This run uses the ASAP7 PDK with modified .lib files. The gates' delay, capacitance and power values were changed, so the results differ from those of the original ASAP7. The other PDK files (.lef, .gds, wire RC) are unchanged.

**src/rtl/controlador_ram64_pkg.sv**
```systemverilog
// rtl/controlador_ram64_pkg.sv - shared constants and encodings for the RAM64 front end
package pacote_ram64;

  localparam int LARGURA_DADOS = 16;
  localparam int LARGURA_END   = 6;
  localparam int PROFUNDIDADE  = 64;

  typedef enum logic {
    LIMPA = 1'b0,
    ATIVO = 1'b1
  } estado_t;

  typedef enum logic {
    PRIO_A = 1'b0,
    PRIO_B = 1'b1
  } prio_t;

endpackage

```
**src/rtl/arbitro_rr2.sv**
```systemverilog
// rtl/arbitro_rr2.sv - two-way round-robin arbiter with one-hot grant
module arbitro_rr2 (
  input  logic       clock_principal,
  input  logic       reset,
  input  logic       habilita,
  input  logic       valido_a,
  input  logic       valido_b,
  output logic [1:0] concessao
);
  import pacote_ram64::*;

  prio_t ponteiro;

  // A lone requester always wins; the pointer only breaks ties.
  always_comb begin
    concessao = 2'b00;
    if (habilita) begin
      if (valido_a && (!valido_b || ponteiro == PRIO_A)) begin
        concessao = 2'b01;
      end else if (valido_b) begin
        concessao = 2'b10;
      end
    end
  end

  always_ff @(posedge clock_principal) begin
    if (reset) begin
      ponteiro <= PRIO_A;
    end else if (concessao[0]) begin
      ponteiro <= PRIO_B;
    end else if (concessao[1]) begin
      ponteiro <= PRIO_A;
    end
  end

endmodule

```
**src/rtl/controlador_ram64.sv**
```systemverilog
// rtl/controlador_ram64.sv - arbitrated two-requester front end with power-up clear for RAM64
module controlador_ram64 #(
  parameter int LARGURA_DADOS = 16,
  parameter int LARGURA_END   = 6,
  parameter int LIMPA_INICIAL = 1
) (
  input  logic                     clock_principal,
  input  logic                     reset,
  input  logic                     a_valido,
  input  logic                     a_escrita,
  input  logic [LARGURA_END-1:0]   a_endereco,
  input  logic [LARGURA_DADOS-1:0] a_dados,
  output logic                     a_pronto,
  output logic                     a_resp_valida,
  output logic [LARGURA_DADOS-1:0] a_resp_dados,
  input  logic                     b_valido,
  input  logic                     b_escrita,
  input  logic [LARGURA_END-1:0]   b_endereco,
  input  logic [LARGURA_DADOS-1:0] b_dados,
  output logic                     b_pronto,
  output logic                     b_resp_valida,
  output logic [LARGURA_DADOS-1:0] b_resp_dados,
  output logic                     ocupado,
  output logic [LARGURA_DADOS-1:0] ram_dados_entrada,
  output logic [LARGURA_END-1:0]   ram_endereco,
  output logic                     ram_write,
  input  logic [LARGURA_DADOS-1:0] ram_dados_saida
);
  import pacote_ram64::*;

  localparam logic [LARGURA_END-1:0] ULTIMO_END = LARGURA_END'(PROFUNDIDADE - 1);

  estado_t                estado, estado_prox;
  logic [LARGURA_END-1:0] contador, contador_prox;
  logic [1:0]             concessao;
  logic                   habilita;

  assign habilita = (estado == ATIVO) && !reset;

  arbitro_rr2 u_arbitro (
    .clock_principal (clock_principal),
    .reset           (reset),
    .habilita        (habilita),
    .valido_a        (a_valido),
    .valido_b        (b_valido),
    .concessao       (concessao)
  );

  assign a_pronto = concessao[0];
  assign b_pronto = concessao[1];

  always_comb begin
    estado_prox       = estado;
    contador_prox     = contador;
    ocupado           = 1'b0;
    ram_write         = 1'b0;
    ram_endereco      = '0;
    ram_dados_entrada = '0;
    case (estado)
      LIMPA: begin
        ocupado      = 1'b1;
        ram_write    = !reset;
        ram_endereco = contador;
        if (contador == ULTIMO_END) begin
          estado_prox = ATIVO;
        end else begin
          contador_prox = contador + 1'b1;
        end
      end
      ATIVO: begin
        if (concessao[0]) begin
          ram_endereco      = a_endereco;
          ram_dados_entrada = a_dados;
          ram_write         = a_escrita;
        end else if (concessao[1]) begin
          ram_endereco      = b_endereco;
          ram_dados_entrada = b_dados;
          ram_write         = b_escrita;
        end
      end
      default: estado_prox = ATIVO;
    endcase
  end

  always_ff @(posedge clock_principal) begin
    if (reset) begin
      estado   <= (LIMPA_INICIAL != 0) ? LIMPA : ATIVO;
      contador <= '0;
    end else begin
      estado   <= estado_prox;
      contador <= contador_prox;
    end
  end

  // Writes are acknowledged with the data that was stored; reads return the RAM output.
  always_ff @(posedge clock_principal) begin
    if (reset) begin
      a_resp_valida <= 1'b0;
      b_resp_valida <= 1'b0;
      a_resp_dados  <= '0;
      b_resp_dados  <= '0;
    end else begin
      a_resp_valida <= concessao[0];
      b_resp_valida <= concessao[1];
      if (concessao[0]) begin
        a_resp_dados <= a_escrita ? a_dados : ram_dados_saida;
      end
      if (concessao[1]) begin
        b_resp_dados <= b_escrita ? b_dados : ram_dados_saida;
      end
    end
  end

endmodule

```
**config.mk**
```make
export PLATFORM = asap7
export DESIGN_NAME = controlador_ram64
export DESIGN_NICKNAME = d
export VERILOG_FILES = /design/src/rtl/controlador_ram64_pkg.sv /design/src/rtl/arbitro_rr2.sv /design/src/rtl/controlador_ram64.sv
export SDC_FILE = /design/constraint.sdc
export NUM_CORES = 1
export LEC_CHECK = 0
export BUFFER_PORTS_ARGS = -buffer_cell BUFx3_ASAP7_75t_R
export CAP_MARGIN = 40
export CORE_MARGIN = 1
export CORE_UTILIZATION = 55
export CORNER = WC
export CTS_BUF_LIST = BUFx8_ASAP7_75t_R
export DETAILED_ROUTE_END_ITERATION = 8
export GPL_ROUTABILITY_DRIVEN = 0
export PLACE_DENSITY = 0.94
export SLEW_MARGIN = 5
export SYNTH_ARGS = -nofsm -noshare
export SYNTH_HDL_FRONTEND = slang
export SYNTH_HIERARCHICAL = 1
export SYNTH_MINIMUM_KEEP_SIZE = 0
export SYNTH_SLANG_ARGS = --single-unit
export TNS_END_PERCENT = 10
export WC_NLDM_LIB_FILES = /design/modified/asap7sc7p5t_AO_RVT_SS_nldm_211120.lib /design/modified/asap7sc7p5t_INVBUF_RVT_SS_nldm_220122.lib /design/modified/asap7sc7p5t_OA_RVT_SS_nldm_211120.lib /design/modified/asap7sc7p5t_SIMPLE_RVT_SS_nldm_211120.lib /design/modified/asap7sc7p5t_SEQ_RVT_SS_nldm_220123.lib
```
**constraint.sdc**
```tcl
# times in ps, capacitances in fF
create_clock -name clock_principal -period 970 [get_ports clock_principal]
set_input_delay 97 -clock clock_principal [delete_from_list [all_inputs] [get_ports clock_principal]]
set_output_delay 97 -clock clock_principal [all_outputs]
set_load 0.5 [all_outputs]
```
**asap7_excerpts/config.mk**
```make
# Some lines of asap7/config.mk
# The design's config.mk overrides what is set with ?=.
export DONT_USE_CELLS          = *x1p*_ASAP7* *xp*_ASAP7*
export DONT_USE_CELLS          += SDF* ICG*
export MIN_ROUTING_LAYER       ?= M2
export MIN_CLK_ROUTING_LAYER   ?= M4
export MAX_ROUTING_LAYER       ?= M7
```
**asap7_excerpts/tech.lef**
```lef
# Some lines of asap7/lef/asap7_tech_1x_201209.lef
LAYER M1
  TYPE ROUTING ;
  DIRECTION VERTICAL ;
  PITCH 0.036 ;
  WIDTH 0.018 ;
END M1
LAYER M2
  TYPE ROUTING ;
  DIRECTION HORIZONTAL ;
  WIDTH 0.018 ;
  PITCH 0.045 0.036 ;
END M2
LAYER M3
  TYPE ROUTING ;
  DIRECTION VERTICAL ;
  PITCH 0.036 ;
  WIDTH 0.018 ;
END M3
LAYER M4
  TYPE ROUTING ;
  DIRECTION HORIZONTAL ;
  PITCH 0.048 ;
  WIDTH 0.024 ;
END M4
LAYER M5
  TYPE ROUTING ;
  DIRECTION VERTICAL ;
  PITCH 0.048 ;
  WIDTH 0.024 ;
END M5
LAYER M6
  TYPE ROUTING ;
  DIRECTION HORIZONTAL ;
  PITCH 0.064 ;
  WIDTH 0.032 ;
END M6
LAYER M7
  TYPE ROUTING ;
  DIRECTION VERTICAL ;
  PITCH 0.064 ;
  WIDTH 0.032 ;
  TYPE ROUTING ;
  DIRECTION VERTICAL ;
END M7
# Some lines of asap7/lef/asap7sc7p5t_28_R_1x_220121a.lef
SITE asap7sc7p5t
  CLASS CORE ;
  SIZE 0.054 BY 0.270 ;
END asap7sc7p5t
```
**asap7_excerpts/setRC.tcl**
```tcl
# Some lines of asap7/setRC.tcl
# kohm/um and fF/um, for estimates until the routed wires are extracted.
set_layer_rc -layer M2 -resistance 4.62311E-02 -capacitance 1.84542E-01
set_layer_rc -layer M3 -resistance 3.63251E-02 -capacitance 1.53955E-01
set_layer_rc -layer M4 -resistance 2.03083E-02 -capacitance 1.89434E-01
set_layer_rc -layer M5 -resistance 1.93005E-02 -capacitance 1.71593E-01
set_layer_rc -layer M6 -resistance 1.18619E-02 -capacitance 1.76146E-01
set_layer_rc -layer M7 -resistance 1.25311E-02 -capacitance 1.47030E-01
set_wire_rc -signal -resistance 3.23151E-02 -capacitance 1.73323E-01
set_wire_rc -clock -resistance 5.13971E-02 -capacitance 1.44549E-01
```
**asap7_excerpts/modified/cells.lib**
```liberty
/* Modified .lib (not the original ASAP7 values) */
/* An excerpt, not the whole library; the values are the modified ones that the flow read. Cells:
   for some kinds of gate, the type with the most instances after synthesis of the first run. It
   also covers part of the worst setup path after synthesis of the first run. Some of that path's
   arcs have their delay table, with only the index points near the path's slews and loads. Where
   several tables fit an arc's edges, the slowest sets its delay; tables that set no delay on this
   path are left out. The other tables are samples, cut to their first index points. All files have
   the units and conditions of the first. Everything else is left out. */
/* /design/modified/asap7sc7p5t_AO_RVT_SS_nldm_211120.lib (modified) */
library (asap7sc7p5t_AO_RVT_SS_nldm_211120) {
  delay_model : table_lookup;
  capacitive_load_unit (1,ff);
  leakage_power_unit : "1pW";
  time_unit : "1ps";
  voltage_unit : "1V";
  nom_voltage : 0.63;
  lu_table_template (delay_template_7x7_x1) {
    variable_1 : input_net_transition;
    variable_2 : total_output_net_capacitance;
  }
  power_lut_template (power_template_7x7_x1) {
    variable_1 : input_transition_time;
    variable_2 : total_output_net_capacitance;
  }
  cell (AO221x1_ASAP7_75t_R) {
    area : 0.1458;
    pin (Y) {
      direction : output;
      function : "(A1 * A2) + (B1 * B2) + (C)";
      timing () {
        related_pin : "B1";
        timing_sense : positive_unate;
        timing_type : combinational;
        when : "(A1 * !A2 * B2 * !C)";
        cell_rise (delay_template_7x7_x1) {
          index_1 ("20, 40");
          index_2 ("0.72, 1.44");
          values ( \
            "42.5851, 49.1536", \
            "50.061, 56.6141" \
          );
        }
      }
    }
    pin (A1) {
      direction : input;
      capacitance : 0.389068;
      rise_capacitance : 0.386544;
      fall_capacitance : 0.389068;
    }
    pin (A2) {
      direction : input;
      capacitance : 0.360155;
      rise_capacitance : 0.359346;
      fall_capacitance : 0.360155;
    }
    pin (B1) {
      direction : input;
      capacitance : 0.430454;
      rise_capacitance : 0.430355;
      fall_capacitance : 0.430454;
    }
    pin (B2) {
      direction : input;
      capacitance : 0.401444;
      rise_capacitance : 0.401444;
      fall_capacitance : 0.397803;
    }
    pin (C) {
      direction : input;
      capacitance : 0.398627;
      rise_capacitance : 0.394897;
      fall_capacitance : 0.398627;
    }
  }
  cell (AOI211x1_ASAP7_75t_R) {
    area : 0.17496;
    leakage_power () {
      value : 3065.23;
    }
    pin (Y) {
      direction : output;
      function : "(!A1 * !B * !C) + (!A2 * !B * !C)";
      internal_power () {
        related_pin : "C";
        when : "(!A1 * !A2 * !B)";
        rise_power (power_template_7x7_x1) {
          index_1 ("5, 10");
          index_2 ("0.72, 1.44, 2.88");
          values ( \
            "0.312893, 0.316244, 0.318696", \
            "0.306377, 0.310117, 0.314552" \
          );
        }
      }
    }
    pin (A1) {
      direction : input;
      capacitance : 0.677051;
      rise_capacitance : 0.674739;
      fall_capacitance : 0.677051;
    }
    pin (A2) {
      direction : input;
      capacitance : 0.750147;
      rise_capacitance : 0.741691;
      fall_capacitance : 0.750147;
    }
    pin (B) {
      direction : input;
      capacitance : 0.729903;
      rise_capacitance : 0.72213;
      fall_capacitance : 0.729903;
    }
    pin (C) {
      direction : input;
      capacitance : 0.804924;
      rise_capacitance : 0.804924;
      fall_capacitance : 0.802387;
    }
  }
}
/* /design/modified/asap7sc7p5t_INVBUF_RVT_SS_nldm_220122.lib (modified) */
library (asap7sc7p5t_INVBUF_RVT_SS_nldm_211120) {
  lu_table_template (delay_template_7x7_x1) {
    variable_1 : input_net_transition;
    variable_2 : total_output_net_capacitance;
  }
  cell (BUFx2_ASAP7_75t_R) {
    area : 0.0729;
    leakage_power () {
      value : 4224.42;
    }
    pin (Y) {
      direction : output;
      function : "A";
    }
    pin (A) {
      direction : input;
      capacitance : 0.4052;
      rise_capacitance : 0.4052;
      fall_capacitance : 0.4051;
    }
  }
  cell (BUFx4f_ASAP7_75t_R) {
    area : 0.11664;
    pin (Y) {
      direction : output;
      function : "A";
      timing () {
        related_pin : "A";
        timing_sense : positive_unate;
        timing_type : combinational;
        cell_rise (delay_template_7x7_x1) {
          index_1 ("10, 20");
          index_2 ("2.88, 5.76");
          values ( \
            "30.4724, 36.8805", \
            "35.0861, 41.4816" \
          );
        }
      }
    }
    pin (A) {
      direction : input;
      capacitance : 0.75889;
      rise_capacitance : 0.75889;
      fall_capacitance : 0.758254;
    }
  }
  cell (INVx1_ASAP7_75t_R) {
    area : 0.04374;
    leakage_power () {
      value : 1315.31;
    }
    pin (Y) {
      direction : output;
      function : "!A";
    }
    pin (A) {
      direction : input;
      capacitance : 0.555615;
      rise_capacitance : 0.555615;
      fall_capacitance : 0.554988;
    }
  }
  cell (INVx3_ASAP7_75t_R) {
    area : 0.0729;
    pin (Y) {
      direction : output;
      function : "!A";
      timing () {
        related_pin : "A";
        timing_sense : negative_unate;
        timing_type : combinational;
        cell_rise (delay_template_7x7_x1) {
          index_1 ("5, 10, 20");
          index_2 ("1.44, 2.88, 5.76");
          values ( \
            "12.8751, 18.085, 28.1786", \
            "15.6945, 20.8572, 31.1082", \
            "20.6237, 26.893, 36.9221" \
          );
        }
      }
    }
    pin (A) {
      direction : input;
      capacitance : 1.57648;
      rise_capacitance : 1.57648;
      fall_capacitance : 1.57421;
    }
  }
}
/* /design/modified/asap7sc7p5t_OA_RVT_SS_nldm_211120.lib (modified) */
library (asap7sc7p5t_OA_RVT_SS_nldm_211120) {
  lu_table_template (delay_template_7x7_x1) {
    variable_1 : input_net_transition;
    variable_2 : total_output_net_capacitance;
  }
  power_lut_template (power_template_7x7_x1) {
    variable_1 : input_transition_time;
    variable_2 : total_output_net_capacitance;
  }
  cell (OA211x2_ASAP7_75t_R) {
    area : 0.11664;
    leakage_power () {
      value : 3703.79;
    }
    pin (Y) {
      direction : output;
      function : "(A1 * B * C) + (A2 * B * C)";
      timing () {
        related_pin : "B";
        timing_sense : positive_unate;
        timing_type : combinational;
        when : "(A1 * A2 * C)";
        cell_fall (delay_template_7x7_x1) {
          index_1 ("40, 80, 160");
          index_2 ("1.44, 2.88");
          values ( \
            "107.229, 117.552", \
            "132.463, 142.513", \
            "175.205, 186.262" \
          );
        }
      }
      internal_power () {
        related_pin : "C";
        when : "(!A1 * A2 * B)";
        rise_power (power_template_7x7_x1) {
          index_1 ("5, 10");
          index_2 ("1.44, 2.88, 5.76");
          values ( \
            "0.203328, 0.208656, 0.216232", \
            "0.202372, 0.207716, 0.215362" \
          );
        }
      }
    }
    pin (A1) {
      direction : input;
      capacitance : 0.325813;
      rise_capacitance : 0.324039;
      fall_capacitance : 0.325813;
    }
    pin (A2) {
      direction : input;
      capacitance : 0.34661;
      rise_capacitance : 0.34661;
      fall_capacitance : 0.346286;
    }
    pin (B) {
      direction : input;
      capacitance : 0.262758;
      rise_capacitance : 0.262758;
      fall_capacitance : 0.259153;
    }
    pin (C) {
      direction : input;
      capacitance : 0.270112;
      rise_capacitance : 0.270112;
      fall_capacitance : 0.265154;
    }
  }
}
/* /design/modified/asap7sc7p5t_SIMPLE_RVT_SS_nldm_211120.lib (modified) */
library (asap7sc7p5t_SIMPLE_RVT_SS_nldm_211120) {
  lu_table_template (delay_template_7x7_x1) {
    variable_1 : input_net_transition;
    variable_2 : total_output_net_capacitance;
  }
  cell (AND2x2_ASAP7_75t_R) {
    area : 0.08748;
    leakage_power () {
      value : 3523.2;
    }
    pin (Y) {
      direction : output;
      function : "(A * B)";
    }
    pin (A) {
      direction : input;
      capacitance : 0.335622;
      rise_capacitance : 0.335622;
      fall_capacitance : 0.327865;
    }
    pin (B) {
      direction : input;
      capacitance : 0.367791;
      rise_capacitance : 0.367416;
      fall_capacitance : 0.367791;
    }
  }
  cell (AND2x4_ASAP7_75t_R) {
    area : 0.1458;
    pin (Y) {
      direction : output;
      function : "(A * B)";
      timing () {
        related_pin : "B";
        timing_sense : positive_unate;
        timing_type : combinational;
        cell_rise (delay_template_7x7_x1) {
          index_1 ("40, 80");
          index_2 ("2.88, 5.76, 11.52");
          values ( \
            "42.7914, 49.1113, 60.3657", \
            "52.7347, 59.2402, 70.6954" \
          );
        }
      }
    }
    pin (A) {
      direction : input;
      capacitance : 0.71461;
      rise_capacitance : 0.71461;
      fall_capacitance : 0.69995;
    }
    pin (B) {
      direction : input;
      capacitance : 0.686155;
      rise_capacitance : 0.68575;
      fall_capacitance : 0.686155;
    }
  }
  cell (NAND2x1_ASAP7_75t_R) {
    area : 0.08748;
    leakage_power () {
      value : 1489.05;
    }
    pin (Y) {
      direction : output;
      function : "(!A) + (!B)";
      timing () {
        related_pin : "A";
        timing_sense : negative_unate;
        timing_type : combinational;
        cell_rise (delay_template_7x7_x1) {
          index_1 ("5, 10");
          index_2 ("0.72, 1.44");
          values ( \
            "16.4549, 21.6725", \
            "18.2623, 23.5247" \
          );
        }
      }
    }
    pin (A) {
      direction : input;
      capacitance : 0.665927;
      rise_capacitance : 0.665927;
      fall_capacitance : 0.642542;
    }
    pin (B) {
      direction : input;
      capacitance : 0.6656;
      rise_capacitance : 0.665533;
      fall_capacitance : 0.6656;
    }
  }
  cell (NOR2x1_ASAP7_75t_R) {
    area : 0.08748;
    leakage_power () {
      value : 3097.29;
    }
    pin (Y) {
      direction : output;
      function : "(!A * !B)";
      timing () {
        related_pin : "A";
        timing_sense : negative_unate;
        timing_type : combinational;
        cell_fall (delay_template_7x7_x1) {
          index_1 ("40, 80");
          index_2 ("0.72, 1.44, 2.88");
          values ( \
            "36.671, 43.9346, 55.7383", \
            "50.5026, 60.2651, 76.2543" \
          );
        }
      }
    }
    pin (A) {
      direction : input;
      capacitance : 0.959009;
      rise_capacitance : 0.931354;
      fall_capacitance : 0.959009;
    }
    pin (B) {
      direction : input;
      capacitance : 0.974767;
      rise_capacitance : 0.974767;
      fall_capacitance : 0.97301;
    }
  }
  cell (OR3x1_ASAP7_75t_R) {
    area : 0.08748;
    leakage_power () {
      value : 2091.03;
    }
    pin (Y) {
      direction : output;
      function : "(A) + (B) + (C)";
      timing () {
        related_pin : "A";
        timing_sense : positive_unate;
        timing_type : combinational;
        cell_rise (delay_template_7x7_x1) {
          index_1 ("5, 10");
          index_2 ("0.72, 1.44");
          values ( \
            "23.486, 29.4358", \
            "25.6151, 31.5942" \
          );
        }
      }
    }
    pin (A) {
      direction : input;
      capacitance : 0.483278;
      rise_capacitance : 0.483278;
      fall_capacitance : 0.482626;
    }
    pin (B) {
      direction : input;
      capacitance : 0.449595;
      rise_capacitance : 0.443792;
      fall_capacitance : 0.449595;
    }
    pin (C) {
      direction : input;
      capacitance : 0.450053;
      rise_capacitance : 0.442191;
      fall_capacitance : 0.450053;
    }
  }
}
/* /design/modified/asap7sc7p5t_SEQ_RVT_SS_nldm_220123.lib (modified) */
library (asap7sc7p5t_SEQ_RVT_SS_nldm_220123) {
  lu_table_template (delay_template_7x7) {
    variable_1 : input_net_transition;
    variable_2 : total_output_net_capacitance;
  }
  power_lut_template (passive_power_template_7x1) {
    variable_1 : input_transition_time;
  }
  cell (DFFHQNx1_ASAP7_75t_R) {
    area : 0.2916;
    leakage_power () {
      value : 4376.05;
    }
    pin (QN) {
      direction : output;
      function : "IQN";
      timing () {
        related_pin : "CLK";
        timing_sense : non_unate;
        timing_type : rising_edge;
        cell_rise (delay_template_7x7) {
          index_1 ("5, 10, 20");
          index_2 ("1.44, 2.88");
          values ( \
            "75.7694, 88.1563", \
            "77.5531, 89.946", \
            "81.1917, 93.5798" \
          );
        }
      }
    }
    pin (CLK) {
      direction : input;
      capacitance : 0.473436;
      rise_capacitance : 0.473361;
      fall_capacitance : 0.473436;
      internal_power () {
        when : "(!D * !QN)";
        fall_power (passive_power_template_7x1) {
          index_1 ("5, 10, 20");
          values ( \
            "0.43325, 0.431231, 0.427298" \
          );
        }
      }
    }
    pin (D) {
      direction : input;
      capacitance : 0.55621;
      rise_capacitance : 0.55621;
      fall_capacitance : 0.549776;
    }
    ff (IQN,IQNN) {
      clocked_on : "CLK";
      next_state : "!D";
    }
  }
}
```
The following results are with the modified .lib, not the original.
# Word-level counts from Yosys, hierarchy flattened
# Cells that the tools add are included.
totals:
  output_inout_bits: 60
  register_bits: 42
  elab_cells: 38
  inputBits: 66
classes:
  bitwise: 3
  addsub: 1
  n_eq_ne: 1
  n_mux: 19
  n_reduce_logical: 7
ops:
  columns: ["op", "n"]
  rows:
  - ["16-bit two-way mux", 5]
  - ["6-bit two-way mux", 2]
  - ["6-bit case mux with 2 select lines", 1]
  - ["1-bit two-way mux", 7]
  - ["6-bit by 1-bit adder with 6-bit output, second input constant", 1]
  - ["6-bit == test, second input constant", 1]
  - ["2-bit two-way mux", 3]
  - ["1-bit inverter", 3]
  - ["1-bit logical AND", 2]
  - ["1-bit zero test", 2]
  - ["1-bit case mux with 2 select lines", 1]
  - ["2-bit AND reduction", 1]
  - ["2-bit nonzero test", 1]
  - ["1-bit logical OR", 1]

# Longest topological paths before layout
# Gate-level depths: netlist of the first run.
depth:
  word_depth: 8
  mapped_depth: 10
  depth_no_buf: 6

# Cells and area by module
# Netlist of the first run, hierarchy kept.
by_module_without_submodules:
  columns: ["module", "seq_area_each_um2", "n_inst", "area_each_um2", "cells_per_inst"]
  rows:
  - ["controlador_ram64", 11.956, 1, 37.092, 299]
  - ["arbitro_rr2", 0.292, 1, 1.298, 12]

# Worst setup path after synthesis of the first run
# OpenSTA, ideal clock, no wires.
synth_timing:
  kind: "reg2out"
  startpoint: "register estado"
  endpoint: "output ram_endereco[2]"
  stages_incl_launch_ff: 11
  required_ps: 873.0
  n_path_buf: 4
  arrival_time_ps: 593.4
  slack_ps: 279.6
  cell_sequence: "DFFHQNx1 > BUFx2 > NOR2x1 > OA211x2 > BUFx6f > INVx3 > AND2x4 > BUFx4f > AO221x1 > OA21x2 > BUFx3"
synth_between:
  word_cells_on_any_way: 6
  classes_between: "mux: 4; bitwise: 1; reduce/logical: 1"
synth_lines:
  columns: ["element", "line", "text"]
  rows:
  - ["from (decl)", "controlador_ram64.sv:33", "estado_t estado, estado_prox;"]
  - ["from (signal assigned)", "controlador_ram64.sv:87", "estado <= (LIMPA_INICIAL != 0) ? LIMPA : ATIVO;"]
  - ["from (signal assigned)", "controlador_ram64.sv:90", "estado <= estado_prox;"]
  - ["1-bit logical AND", "controlador_ram64.sv:38", "assign habilita = (estado == ATIVO) && !reset;"]
  - ["named net habilita", "controlador_ram64.sv:36", "logic habilita;"]
  - ["2-bit two-way mux", "arbitro_rr2.sv:17", "if (habilita) begin"]
  - ["named net a_pronto", "controlador_ram64.sv:13", "output logic a_pronto,"]
  - ["6-bit two-way mux", "controlador_ram64.sv:71", "if (concessao[0]) begin"]
  - ["6-bit case mux with 2 select lines", "controlador_ram64.sv:59", "case (estado)"]
  - ["to (decl)", "controlador_ram64.sv:25", "output logic [LARGURA_END-1:0] ram_endereco,"]
# The timed path passes the listed nets, and every way through them passes these cells.

# Worst setup path in the final report of the first run
layout_timing:
  startpoint: "register estado"
  endpoint: "output ram_endereco[5]"
layout_between:
  elab_chain_len: 5
  word_cells_on_any_way: 6
  classes_between: "mux: 4; bitwise: 1; reduce/logical: 1"
layout_rtl:
  columns: ["element", "line", "text"]
  rows:
  - ["1-bit logical AND *", "controlador_ram64.sv:38", null]
  - ["named net habilita", "controlador_ram64.sv:36", null]
  - ["2-bit two-way mux *", "arbitro_rr2.sv:17", null]
  - ["6-bit two-way mux", "controlador_ram64.sv:75", "end else if (concessao[1]) begin"]
  - ["6-bit two-way mux *", "controlador_ram64.sv:71", null]
  - ["6-bit case mux with 2 select lines *", "controlador_ram64.sv:59", null]
# Mark *: on every way through the listed nets, which the timed path passes. The rest lies on a longest branch.

# Use of the excerpt's cells after synthesis of the first run
synth_cells_by_type:
  columns: ["cell", "n", "area_um2"]
  rows:
  - ["INVx1", 59, 2.581]
  - ["DFFHQNx1", 42, 12.247]
  - ["OA211x2", 35, 4.082]
  - ["AOI211x1", 33, 5.774]
  - ["NAND2x1", 33, 2.887]
  - ["BUFx2", 26, 1.895]
  - ["AND2x2", 18, 1.575]
  - ["AO221x1", 7, 1.021]
  - ["OR3x1", 5, 0.437]
  - ["NOR2x1", 2, 0.175]
  - ["INVx3", 2, 0.146]
  - ["AND2x4", 1, 0.146]
  - ["BUFx4f", 1, 0.117]
  - ["types not in the excerpt (12)", 47, 5.307]
  - ["total", 311, 38.389]

# Cell delays on the worst setup path before layout of the first run
# OpenSTA, ideal clock, no wires.
synth_path_start:
  kind: "reg2out"
  launch_clock_arrival_ps: 0.0
synth_arcs:
  columns: ["cell", "arc", "edge_in_out", "input_transition_ps", "load_cap_fF", "arc_delay_ps"]
  rows:
  - ["DFFHQNx1", "CLK -> QN", "rise -> rise", 0.0, 2.75, 85.3]
  - ["BUFx2", "A -> Y", "rise -> rise", 56.5, 4.87, 64.6]
  - ["NOR2x1", "A -> Y", "rise -> fall", 50.0, 1.80, 51.2]
  - ["OA211x2", "B -> Y", "fall -> fall", 52.5, 0.89, 111.3]
  - ["BUFx6f", "A -> Y", "fall -> fall", 36.1, 3.68, 43.0]
  - ["INVx3", "A -> Y", "fall -> rise", 17.3, 5.14, 33.2]
  - ["AND2x4", "B -> Y", "rise -> rise", 46.5, 2.48, 43.5]
  - ["BUFx4f", "A -> Y", "rise -> rise", 19.9, 3.74, 37.0]
  - ["AO221x1", "B1 -> Y", "rise -> rise", 23.8, 0.38, 40.9]
  - ["OA21x2", "B -> Y", "rise -> rise", 19.1, 0.47, 51.7]
  - ["BUFx3", "A -> Y", "rise -> rise", 24.1, 0.50, 31.8]
synth_capture:
  arrival_time_ps: 593.4
  required_ps: 873.0
  slack_ps: 279.6

The following results are with the modified .lib, not the original.
==> run metrics, run 1 <==
# port buffers 125; setup bufs post-CTS 0; relative slew slack 29.0%; Core Util, Final between 70% and 80%; CP Launch Type register; Setup-failing EPs final 0; fraction of power spent switching nets approximately a fifth; sw power roughly 0.019 mW; register area share after synthesis 31.9%; Placed Cells 465; Final min period between 800 and 900 ps; vias in the first global route 3071; Die H between 10 and 15 µm; Clk Latency, worst-skew pair ~83 ps; Critical R2R Launch estado$_SDFF_PP0_; Worst-path clk slew roughly 31 ps; WS Path Type register to primary output; VDD IR max ~1.0 mV; Leak Pwr between 1000 and 1500 nW; PwrDens roughly 1900 mW/mm²; crit path max fanout 23; core area roughly 67 µm²; Power Total roughly 0.092 mW; R2R Path End a_resp_dados[12]$_SDFFE_PP0P_; clock sinks 42; CP cell instances NOR2x1, OA211x2, INVx3, AND2x4, AO221x1, OA21x2, BUFx3; Post-Layout Cell Count 473; DR DRC count 0; Slowest-stage cell, CP OA211x2; Mapped Area approximately 38 µm²; CTS tree done; sequential share of power 42.5%; Setup WS pre-CTS 203 ps; min-delay src a_resp_dados[8]$_SDFFE_PP0P_; CTS resizes 0; part of the power in combinational logic between 15 and 20%; Antenna Cells 0; # hold bufs at CTS 0; outcome finished clean; DR vias/cell between 6 and 7; Hold Path End a_resp_dados[8]$_SDFFE_PP0P_; Final Max Slew Viols 0; Final WS setup around 96 ps; clock power share a little over two fifths; largest net degree at the start of global routing 42; CP required ~870 ps; post-synthesis register bit count between 40 and 50; CP peak stage delay 147 ps; Peak Freq 1140 MHz; setup_tns 0 ps; cells after synthesis approximately 310; Post-Route WL just over 900 µm; htree depth 2; maximum buffer depth of the clock tree 2; Num CTS Buffers 5; post-DR wirelength/cell ~2 µm; Worst Setup SP estado$_SDFF_PP0_; final hold vios 0; IO Pins between 100 and 150; Via Count 3159; Yosys warnings 33; RSZ-0062 raised after global routing false; Reg2Reg Setup Slack between 200 and 300 ps; Layout Skew around 3.2 ps; Remaining Overflow, GRT 0; most frequent cells in the layout 128 x BUFx3, 58 x INVx1, 42 x DFFHQNx1; MaxCap Viol Count 0; first-pass GRT wire length approximately 1.5 mm; Critical Path AT around 780 ps; Final Cycle Share 90.1%; Reg2Reg Depth 5; slew at the pin closest to its max-slew limit approximately 230 ps; die outline area 107 µm²; share of layout cells above drive strength 1 about half; starting density of the core 57.0%; critical path buffer and inverter count 2; CP endpoint kind primary output; CTS root buffer BUFx8; CP delay by family, top compound AO/OA/AOI/OAI gates; DRT iter0 DRCs 74; syn avg cell area 0.123 µm²; Hold Crit Class register to register; Total GRT Usage roughly a tenth; Die Wd just over 10 µm; Hold Path Stages 1; HPWL after DPL 706 µm; post-synth cell types 25; Int Power about 0.072 mW; drt pass-1 iters 4; Site Rows 30; post-route ant nets 0; commonest non-fill, non-tap cell in the layout BUFx3; Area Growth Syn to Fin 29.5%; # nets final 478; syn nets ~380
==> area by class of cell <==
type / count / area, µm²
well taps: 60 / 1.75
clock inverters: 3 / 0.233
repair buffers: 128 / 11.2
fillers: 353 / 17.6
multi-input cells: 173 / 20.6
clock buffers: 5 / 0.875
inverters: 62 / 2.80
flip-flops and latches: 42 / 12.2
==> synth_stat cells, drive strengths merged <==
cell type	number	area, µm²
OA211	35	4.08
AO22	16	2.10
NAND2	34	3.03
AOI211	33	5.77
AO221	7	1.02
BUF	34	2.74
AND2	19	1.72
AO21	2	0.175
OR2	2	0.204
AOI21	5	0.583
NOR2	2	0.175
AND3	3	0.262
OR3	5	0.437
OA21	8	0.816
DFFHQN	42	12.2
INV	62	2.78
OAI21	2	0.233
==> kinds of logic (layout without fill, tap and decap cells) <==
| group | Yosys count | in the layout | share of synthesized area (%) |
|---|---|---|---|
| AND/OR/NAND/NOR | 65 | 65 | 15.2 |
| flip-flops | 42 | 42 | 31.9 |
| AO/OA/AOI/OAI | 108 | 108 | 38.5 |
| buffers and inverters | 96 | 198 | 14.4 |
==> metal layers <==
layer	routed length [µm]	track usage, %	up-vias
M1	-	-	1252
M2	318	21.6	1597
M3	433	20.4	239
M4	103	4.43	71
M5	66	5.07	0
M6	0	0	0
M7	0	0	-
==> how the worst max path moves through the flow <==
stage / endpoint / slack (ps) / cells after the start
final: ram_endereco[5] / 96 / 7
after global routing: ram_endereco[0] / 76 / 7
after CTS: ram_endereco[3] / 102 / 7
after detailed placement: ram_endereco[3] / 203 / 7
after global placement: ram_write / 224 / 7
after floorplan: ram_endereco[2] / 280 / 10
==> worst reg2reg max path, stage by stage (launching register included) <==
cell and delay [ps]:
DFFHQNx1 138, NOR2x1 96, OA211x2 147, BUFx3 82
OA211x2 155, AOI211x1 32
==> per-stage QoR <==
step                      hold slack, ps  cell area (µm²)
after detailed placement            88.5             48.6
final                               89.5             49.7
after floorplan                     86.5             38.4
after CTS                           91.2             49.7
after global placement              89.7             48.6
after global routing                91.9             49.7
==> flip-flops by register name, indices dropped and copies added, names as in the netlist <==
register	cells
a_resp_dados	16
a_resp_valida	1
u_arbitro/ponteiro	1
b_resp_valida	1
estado	1
b_resp_dados	16
contador	6
==> power by group through the flow <==
stage / Sequential (mW) / Clock, mW / Combinational [mW]
5_1_grt: 0.0392 / 0.0404 / 0.0149
6_report: 0.0392 / 0.0388 / 0.0144
3_5_place_dp: 0.0408 / 0 / 0.0143
4_1_cts: 0.0392 / 0.0389 / 0.0144
2_1_floorplan: 0.0407 / 0 / 0.00583
3_3_place_gp: 0.0407 / 0 / 0.0142
Power figures use the tool's default switching activity.
==> run 2, diff against run 1 <==
--- a/config.mk
+++ b/config.mk
@@ -13,7 +13,7 @@
 export CTS_BUF_LIST = BUFx8_ASAP7_75t_R
 export DETAILED_ROUTE_END_ITERATION = 8
 export GPL_ROUTABILITY_DRIVEN = 0
-export PLACE_DENSITY = 0.94
+export PLACE_DENSITY = 0.89
 export SLEW_MARGIN = 5
 export SYNTH_ARGS = -nofsm -noshare
 export SYNTH_HDL_FRONTEND = slang
The following results are with the modified .lib, not the original.
==> run metrics, run 2 (same netlist as run 1, synthesis figures left out) <==
Post-Layout Cell Count 473 (unchanged); Worst-path clk slew 31 ps (about the same); core area 67.4 µm² (unchanged); RSZ-0062 raised after global routing false (unchanged); post-DR wirelength/cell 1.94 µm (was 1.95 µm); Site Rows 30 (unchanged); number of fill cells in the layout 348 (was 353); Num CTS Buffers 5 (unchanged); Remaining Overflow, GRT 0 (unchanged); final instance area 49.7 µm² (unchanged); Final WS setup 107 ps (was 95.6 ps); DR vias/cell 6.73 (was 6.68); DRT iter0 DRCs 52 (was 74); Int Power 0.0720 mW (about the same); largest net degree at the start of global routing 42 (unchanged); HPWL after DPL 705 µm (was 706 µm); VDD IR max 1.00 mV (about the same); Leak Pwr 1470 nW (unchanged); Final Cycle Share 89.0% (was 90.1%); # nets final 478 (unchanged); Final Max Slew Viols 0 (unchanged); Placed Cells 465 (unchanged); most frequent cells in the layout 128 x BUFx3, 58 x INVx1, 42 x DFFHQNx1 (unchanged); crit path max fanout 23 (unchanged); PwrDens 1860 mW/mm² (about the same); CTS tree done (unchanged); final hold vios 0 (unchanged); maximum buffer depth of the clock tree 2 (unchanged); CP endpoint kind primary output (unchanged); share of layout cells above drive strength 1 49.6% (unchanged); part of the power in combinational logic 15.5% (about the same); drt pass-1 iters 4 (unchanged); Layout Skew 3.85 ps (was 3.19 ps); Final Hold Slack 89.5 ps (about the same); Critical Path AT 766 ps (was 777 ps); Hold Crit Class register to register (unchanged); CP required 873 ps (about the same); DR DRC count 0 (unchanged); starting density of the core 57.0% (unchanged); clock power share 42.0% (about the same); post-route ant nets 0 (unchanged); CTS resizes 0 (unchanged); Post-Route WL 917 µm (was 920 µm); Setup WS pre-CTS 206 ps (was 203 ps); largest registers a_resp_dados: 16 flops, b_resp_dados: 16 flops, contador: 6 flops (unchanged); Power Total 0.0924 mW (about the same); CTS root buffer BUFx8 (unchanged); Setup-failing EPs final 0 (unchanged); slew at the pin closest to its max-slew limit 234 ps (was 227 ps); Total GRT Usage 10.3% (was 10.5%); die outline area 107 µm² (unchanged); setup_tns 0 ps (unchanged); vias in the first global route 3074 (was 3071); # port buffers 125 (unchanged); clock sinks 42 (unchanged); fraction of power spent switching nets 20.4% (was 20.5%); Core Util, Final 73.8% (unchanged); Via Count 3181 (was 3159); Antenna Cells 0 (unchanged); Peak Freq 1160 MHz (was 1140 MHz); IO Pins 126 (unchanged); htree depth 2 (unchanged); first-pass GRT wire length 1.44 mm (was 1.46 mm); CP Launch Type register (unchanged); Clk Latency, worst-skew pair 83 ps (about the same); sw power 0.0189 mW (about the same); MaxCap Viol Count 0 (unchanged); setup bufs post-CTS 0 (unchanged); Die Wd 10.4 µm (unchanged); area of the multi-input gates 20.6 µm² (unchanged); outcome finished clean (unchanged); Area Growth Syn to Fin 29.5% (unchanged); commonest non-fill, non-tap cell in the layout BUFx3 (unchanged); relative slew slack 26.8% (was 29.0%); Final min period 863 ps (was 874 ps); WS Path Type register to primary output (unchanged); # hold bufs at CTS 0 (unchanged); sequential cell area 12.2 µm² (unchanged); Die H 10.4 µm (unchanged); sequential share of power 42.5% (about the same); placed cell area 48.6 µm² (unchanged)
run 2: cell types whose count changed in the layout (fill, tap and decap cells not counted):
cell / delta
INVx3: +1
INVx5: +1
INVx4: -2
run 2: critical path, stage by stage, from the launching register on:
cell	delay [ps]
DFFHQNx1	137
NOR2x1	88
OA211x2	142
INVx3	83
AND2x4	80
AO221x1	55
OA21x2	55
BUFx3	36
run 2: cell type report:
type,instances,share of cell area (%)
tap,60,3.52
timing repair buffer,128,22.5
multi-input combinational,173,41.5
clock inverter,3,0.469
sequential,42,24.6
inverter,62,5.63
clock buffer,5,1.76
run 2: worst paths after layout:
check | from | to | slack (ps) | cells past startpoint
max | estado$_SDFF_PP0_ | ram_write | 107 | 7
min | b_resp_dados[1]$_SDFFE_PP0P_ | b_resp_dados[1]$_SDFFE_PP0P_ | 90 | 1
max reg2reg | estado$_SDFF_PP0_ | a_resp_dados[4]$_SDFFE_PP0P_ | 308 | 5
min reg2reg | b_resp_dados[1]$_SDFFE_PP0P_ | b_resp_dados[1]$_SDFFE_PP0P_ | 90 | 1
run 2: per-layer routing:
layer,up-vias,global-route usage (%),wire [µm]
M2,1634,20.2,314
M4,72,5.39,111
M7,-,0,0
M6,0,0,0
M3,223,20.4,433
M5,0,4.53,58
M1,1252,-,-
run 2: power by group through the flow:
stage          registers, mW  logic [mW]  clock network [mW]
2_1_floorplan         0.0407     0.00583                   0
3_3_place_gp          0.0407      0.0141                   0
3_5_place_dp          0.0408      0.0143                   0
4_1_cts               0.0393      0.0143              0.0389
5_1_grt               0.0392      0.0148              0.0401
6_report              0.0392      0.0143              0.0388
==> run 3, diff against run 2 <==
--- a/config.mk
+++ b/config.mk
@@ -6,7 +6,6 @@
 export NUM_CORES = 1
 export LEC_CHECK = 0
 export BUFFER_PORTS_ARGS = -buffer_cell BUFx3_ASAP7_75t_R
-export CAP_MARGIN = 40
 export CORE_MARGIN = 1
 export CORE_UTILIZATION = 55
 export CORNER = WC
==> constraint.sdc (replaced) <==
# times in ps, capacitances in fF
create_clock -name clock_principal -period 1040 [get_ports clock_principal]
set_input_delay 104 -clock clock_principal [delete_from_list [all_inputs] [get_ports clock_principal]]
set_output_delay 104 -clock clock_principal [all_outputs]
set_load 0.5 [all_outputs]
The following results are with the modified .lib, not the original.
==> run metrics, run 3 (same netlist as run 1, synthesis figures left out) <==
Critical R2R Launch estado$_SDFF_PP0_ (unchanged); setup_tns 0 ps (unchanged); CP required 936 ps (was 873 ps); first-pass GRT wire length 1.44 mm (about the same); RSZ-0062 raised after global routing false (unchanged); Area Growth Syn to Fin 29.5% (unchanged); starting density of the core 57.0% (unchanged); Hold Path Stages 1 (unchanged); setup bufs post-CTS 0 (unchanged); Final Hold Slack 89.6 ps (was 89.5 ps); VDD IR max 0.880 mV (was 1.00 mV); Power Total 0.0865 mW (was 0.0924 mW); final hold vios 0 (unchanged); # nets final 478 (unchanged); outcome finished clean (unchanged); # hold bufs at CTS 0 (unchanged); most frequent cells in the layout 128 x BUFx3, 59 x INVx1, 42 x DFFHQNx1 (was 128 x BUFx3, 58 x INVx1, 42 x DFFHQNx1); Site Rows 30 (unchanged); drt pass-1 iters 4 (unchanged); Antenna Cells 0 (unchanged); MaxCap Viol Count 0 (unchanged); HPWL after DPL 690 µm (was 705 µm); maximum buffer depth of the clock tree 2 (unchanged); Slowest-stage cell, CP DFFHQNx1 (was OA211x2); Total GRT Usage 10.2% (was 10.3%); CP Launch Type register (unchanged); clock sinks 42 (unchanged); Layout Skew 5.32 ps (was 3.85 ps); Worst-path clk slew 33 ps (was 31 ps); WS Path Type register to primary output (unchanged); DR vias/cell 6.74 (was 6.73); CTS root buffer BUFx8 (unchanged); post-DR wirelength/cell 1.90 µm (was 1.94 µm); largest registers a_resp_dados: 16 flops, b_resp_dados: 16 flops, contador: 6 flops (unchanged); Leak Pwr 1470 nW (unchanged); number of fill cells in the layout 353 (was 348); IO Pins 126 (unchanged); Reg2Reg Depth 5 (unchanged); CTS tree done (unchanged); Peak Freq between 1000 and 1500 MHz; vias in the first global route 3077 (was 3074); Num CTS Buffers 5 (unchanged); share of layout cells above drive strength 1 49.4% (was 49.6%); commonest non-fill, non-tap cell in the layout BUFx3 (unchanged); Setup-failing EPs final 0 (unchanged); Die Wd 10.4 µm (unchanged); CP cell instances NOR2x1, OA211x2, BUFx3, INVx3, AND2x4, AO221x1, OA21x2, BUFx3 (was NOR2x1, OA211x2, INVx3, AND2x4, AO221x1, OA21x2, BUFx3); core area 67.4 µm² (unchanged); crit path max fanout 42 (was 23); Final min period around 970 ps; DR DRC count 0 (unchanged); Clk Latency, worst-skew pair 84 ps (was 83 ps); final instance area 49.7 µm² (unchanged); Hold Crit Class register to register (unchanged); Hold Path End b_resp_dados[11]$_SDFFE_PP0P_ (was b_resp_dados[1]$_SDFFE_PP0P_); R2R Path End a_resp_dados[6]$_SDFFE_PP0P_ (was a_resp_dados[4]$_SDFFE_PP0P_); Via Count 3188 (was 3181); Final Cycle Share 93.0%; Reg2Reg Setup Slack 391 ps (was 308 ps); slew at the pin closest to its max-slew limit 227 ps (was 234 ps); Final Max Slew Viols 0 (unchanged); Post-Route WL 897 µm (was 917 µm); Remaining Overflow, GRT 0 (unchanged); placed cell area 48.6 µm² (unchanged); PwrDens 1740 mW/mm² (was 1860 mW/mm²); Crit path top cell by count BUFx3; Critical Path AT 863 ps (was 766 ps); Die H 10.4 µm (unchanged); min-delay src b_resp_dados[11]$_SDFFE_PP0P_ (was b_resp_dados[1]$_SDFFE_PP0P_); relative slew slack 29.1% (was 26.8%); CP peak stage delay 137 ps (was 142 ps); largest net degree at the start of global routing 43 (was 42); DRT iter0 DRCs 66 (was 52); CP endpoint kind primary output (unchanged); # port buffers 125 (unchanged); CTS resizes 0 (unchanged); die outline area 107 µm² (unchanged); htree depth 2 (unchanged); post-route ant nets 0 (unchanged)
==> run 3: cell count changes in the layout (fill, tap and decap cells not counted) <==
cell,previous run,this run
INVx1,58,59
INVx2,3,2
INVx3,3,2
INVx4,0,1
==> run 3: metal layers <==
metal  routed length, µm  part of all wire, %  track usage, %
M2                   306                   34            20.5
M3                   409                   46            19.7
M4                   115                   13            5.43
M5                    66                  7.4            4.60
M6                     0                    0               0
M7                     0                    0               0
==> run 3: area by class of cell <==
cell class | instances | area [µm²] | share of cell area (%)
clock buffer | 5 | 0.875 | 1.76
clock inverter | 3 | 0.233 | 0.469
inverter | 62 | 2.80 | 5.63
multi-input combinational | 173 | 20.6 | 41.5
sequential | 42 | 12.2 | 24.6
tap | 60 | 1.75 | 3.52
timing repair buffer | 128 | 11.2 | 22.5
==> run 3: power breakdown <==
| group | switching, mW | internal [mW] | total (mW) |
|---|---|---|---|
| clock | 0.0137 | 0.0227 | 0.0364 |
| combinational | 0.00388 | 0.00827 | 0.0134 |
| sequential | 0.000222 | 0.0362 | 0.0366 |
==> run 3: how the worst max path moves through the flow <==
stage,slack [ps],depth (start not counted),start,end
after floorplan,338,10,reset,ram_endereco[2]
after global placement,194,8,estado$_SDFF_PP0_,ram_endereco[5]
after detailed placement,176,8,estado$_SDFF_PP0_,ram_endereco[1]
after CTS,81,8,estado$_SDFF_PP0_,ram_endereco[1]
after global routing,36,8,estado$_SDFF_PP0_,ram_endereco[1]
final,73,8,estado$_SDFF_PP0_,ram_endereco[1]
==> run 3: critical path, delay by kind of cell, from the launching register on <==
kind	cells	cell delay, ps
flops	1	137
compound gates	3	242
simple gates	2	170
buf+inv	3	223
==> run 3: per-stage QoR <==
step,utilization (%),std cells,worst slack [ps]
final,73.8,473,73.0
after global routing,73.8,473,36.1
after CTS,73.8,473,81.0
after detailed placement,72.2,465,176
after global placement,72.2,465,194
after floorplan,-,311,338
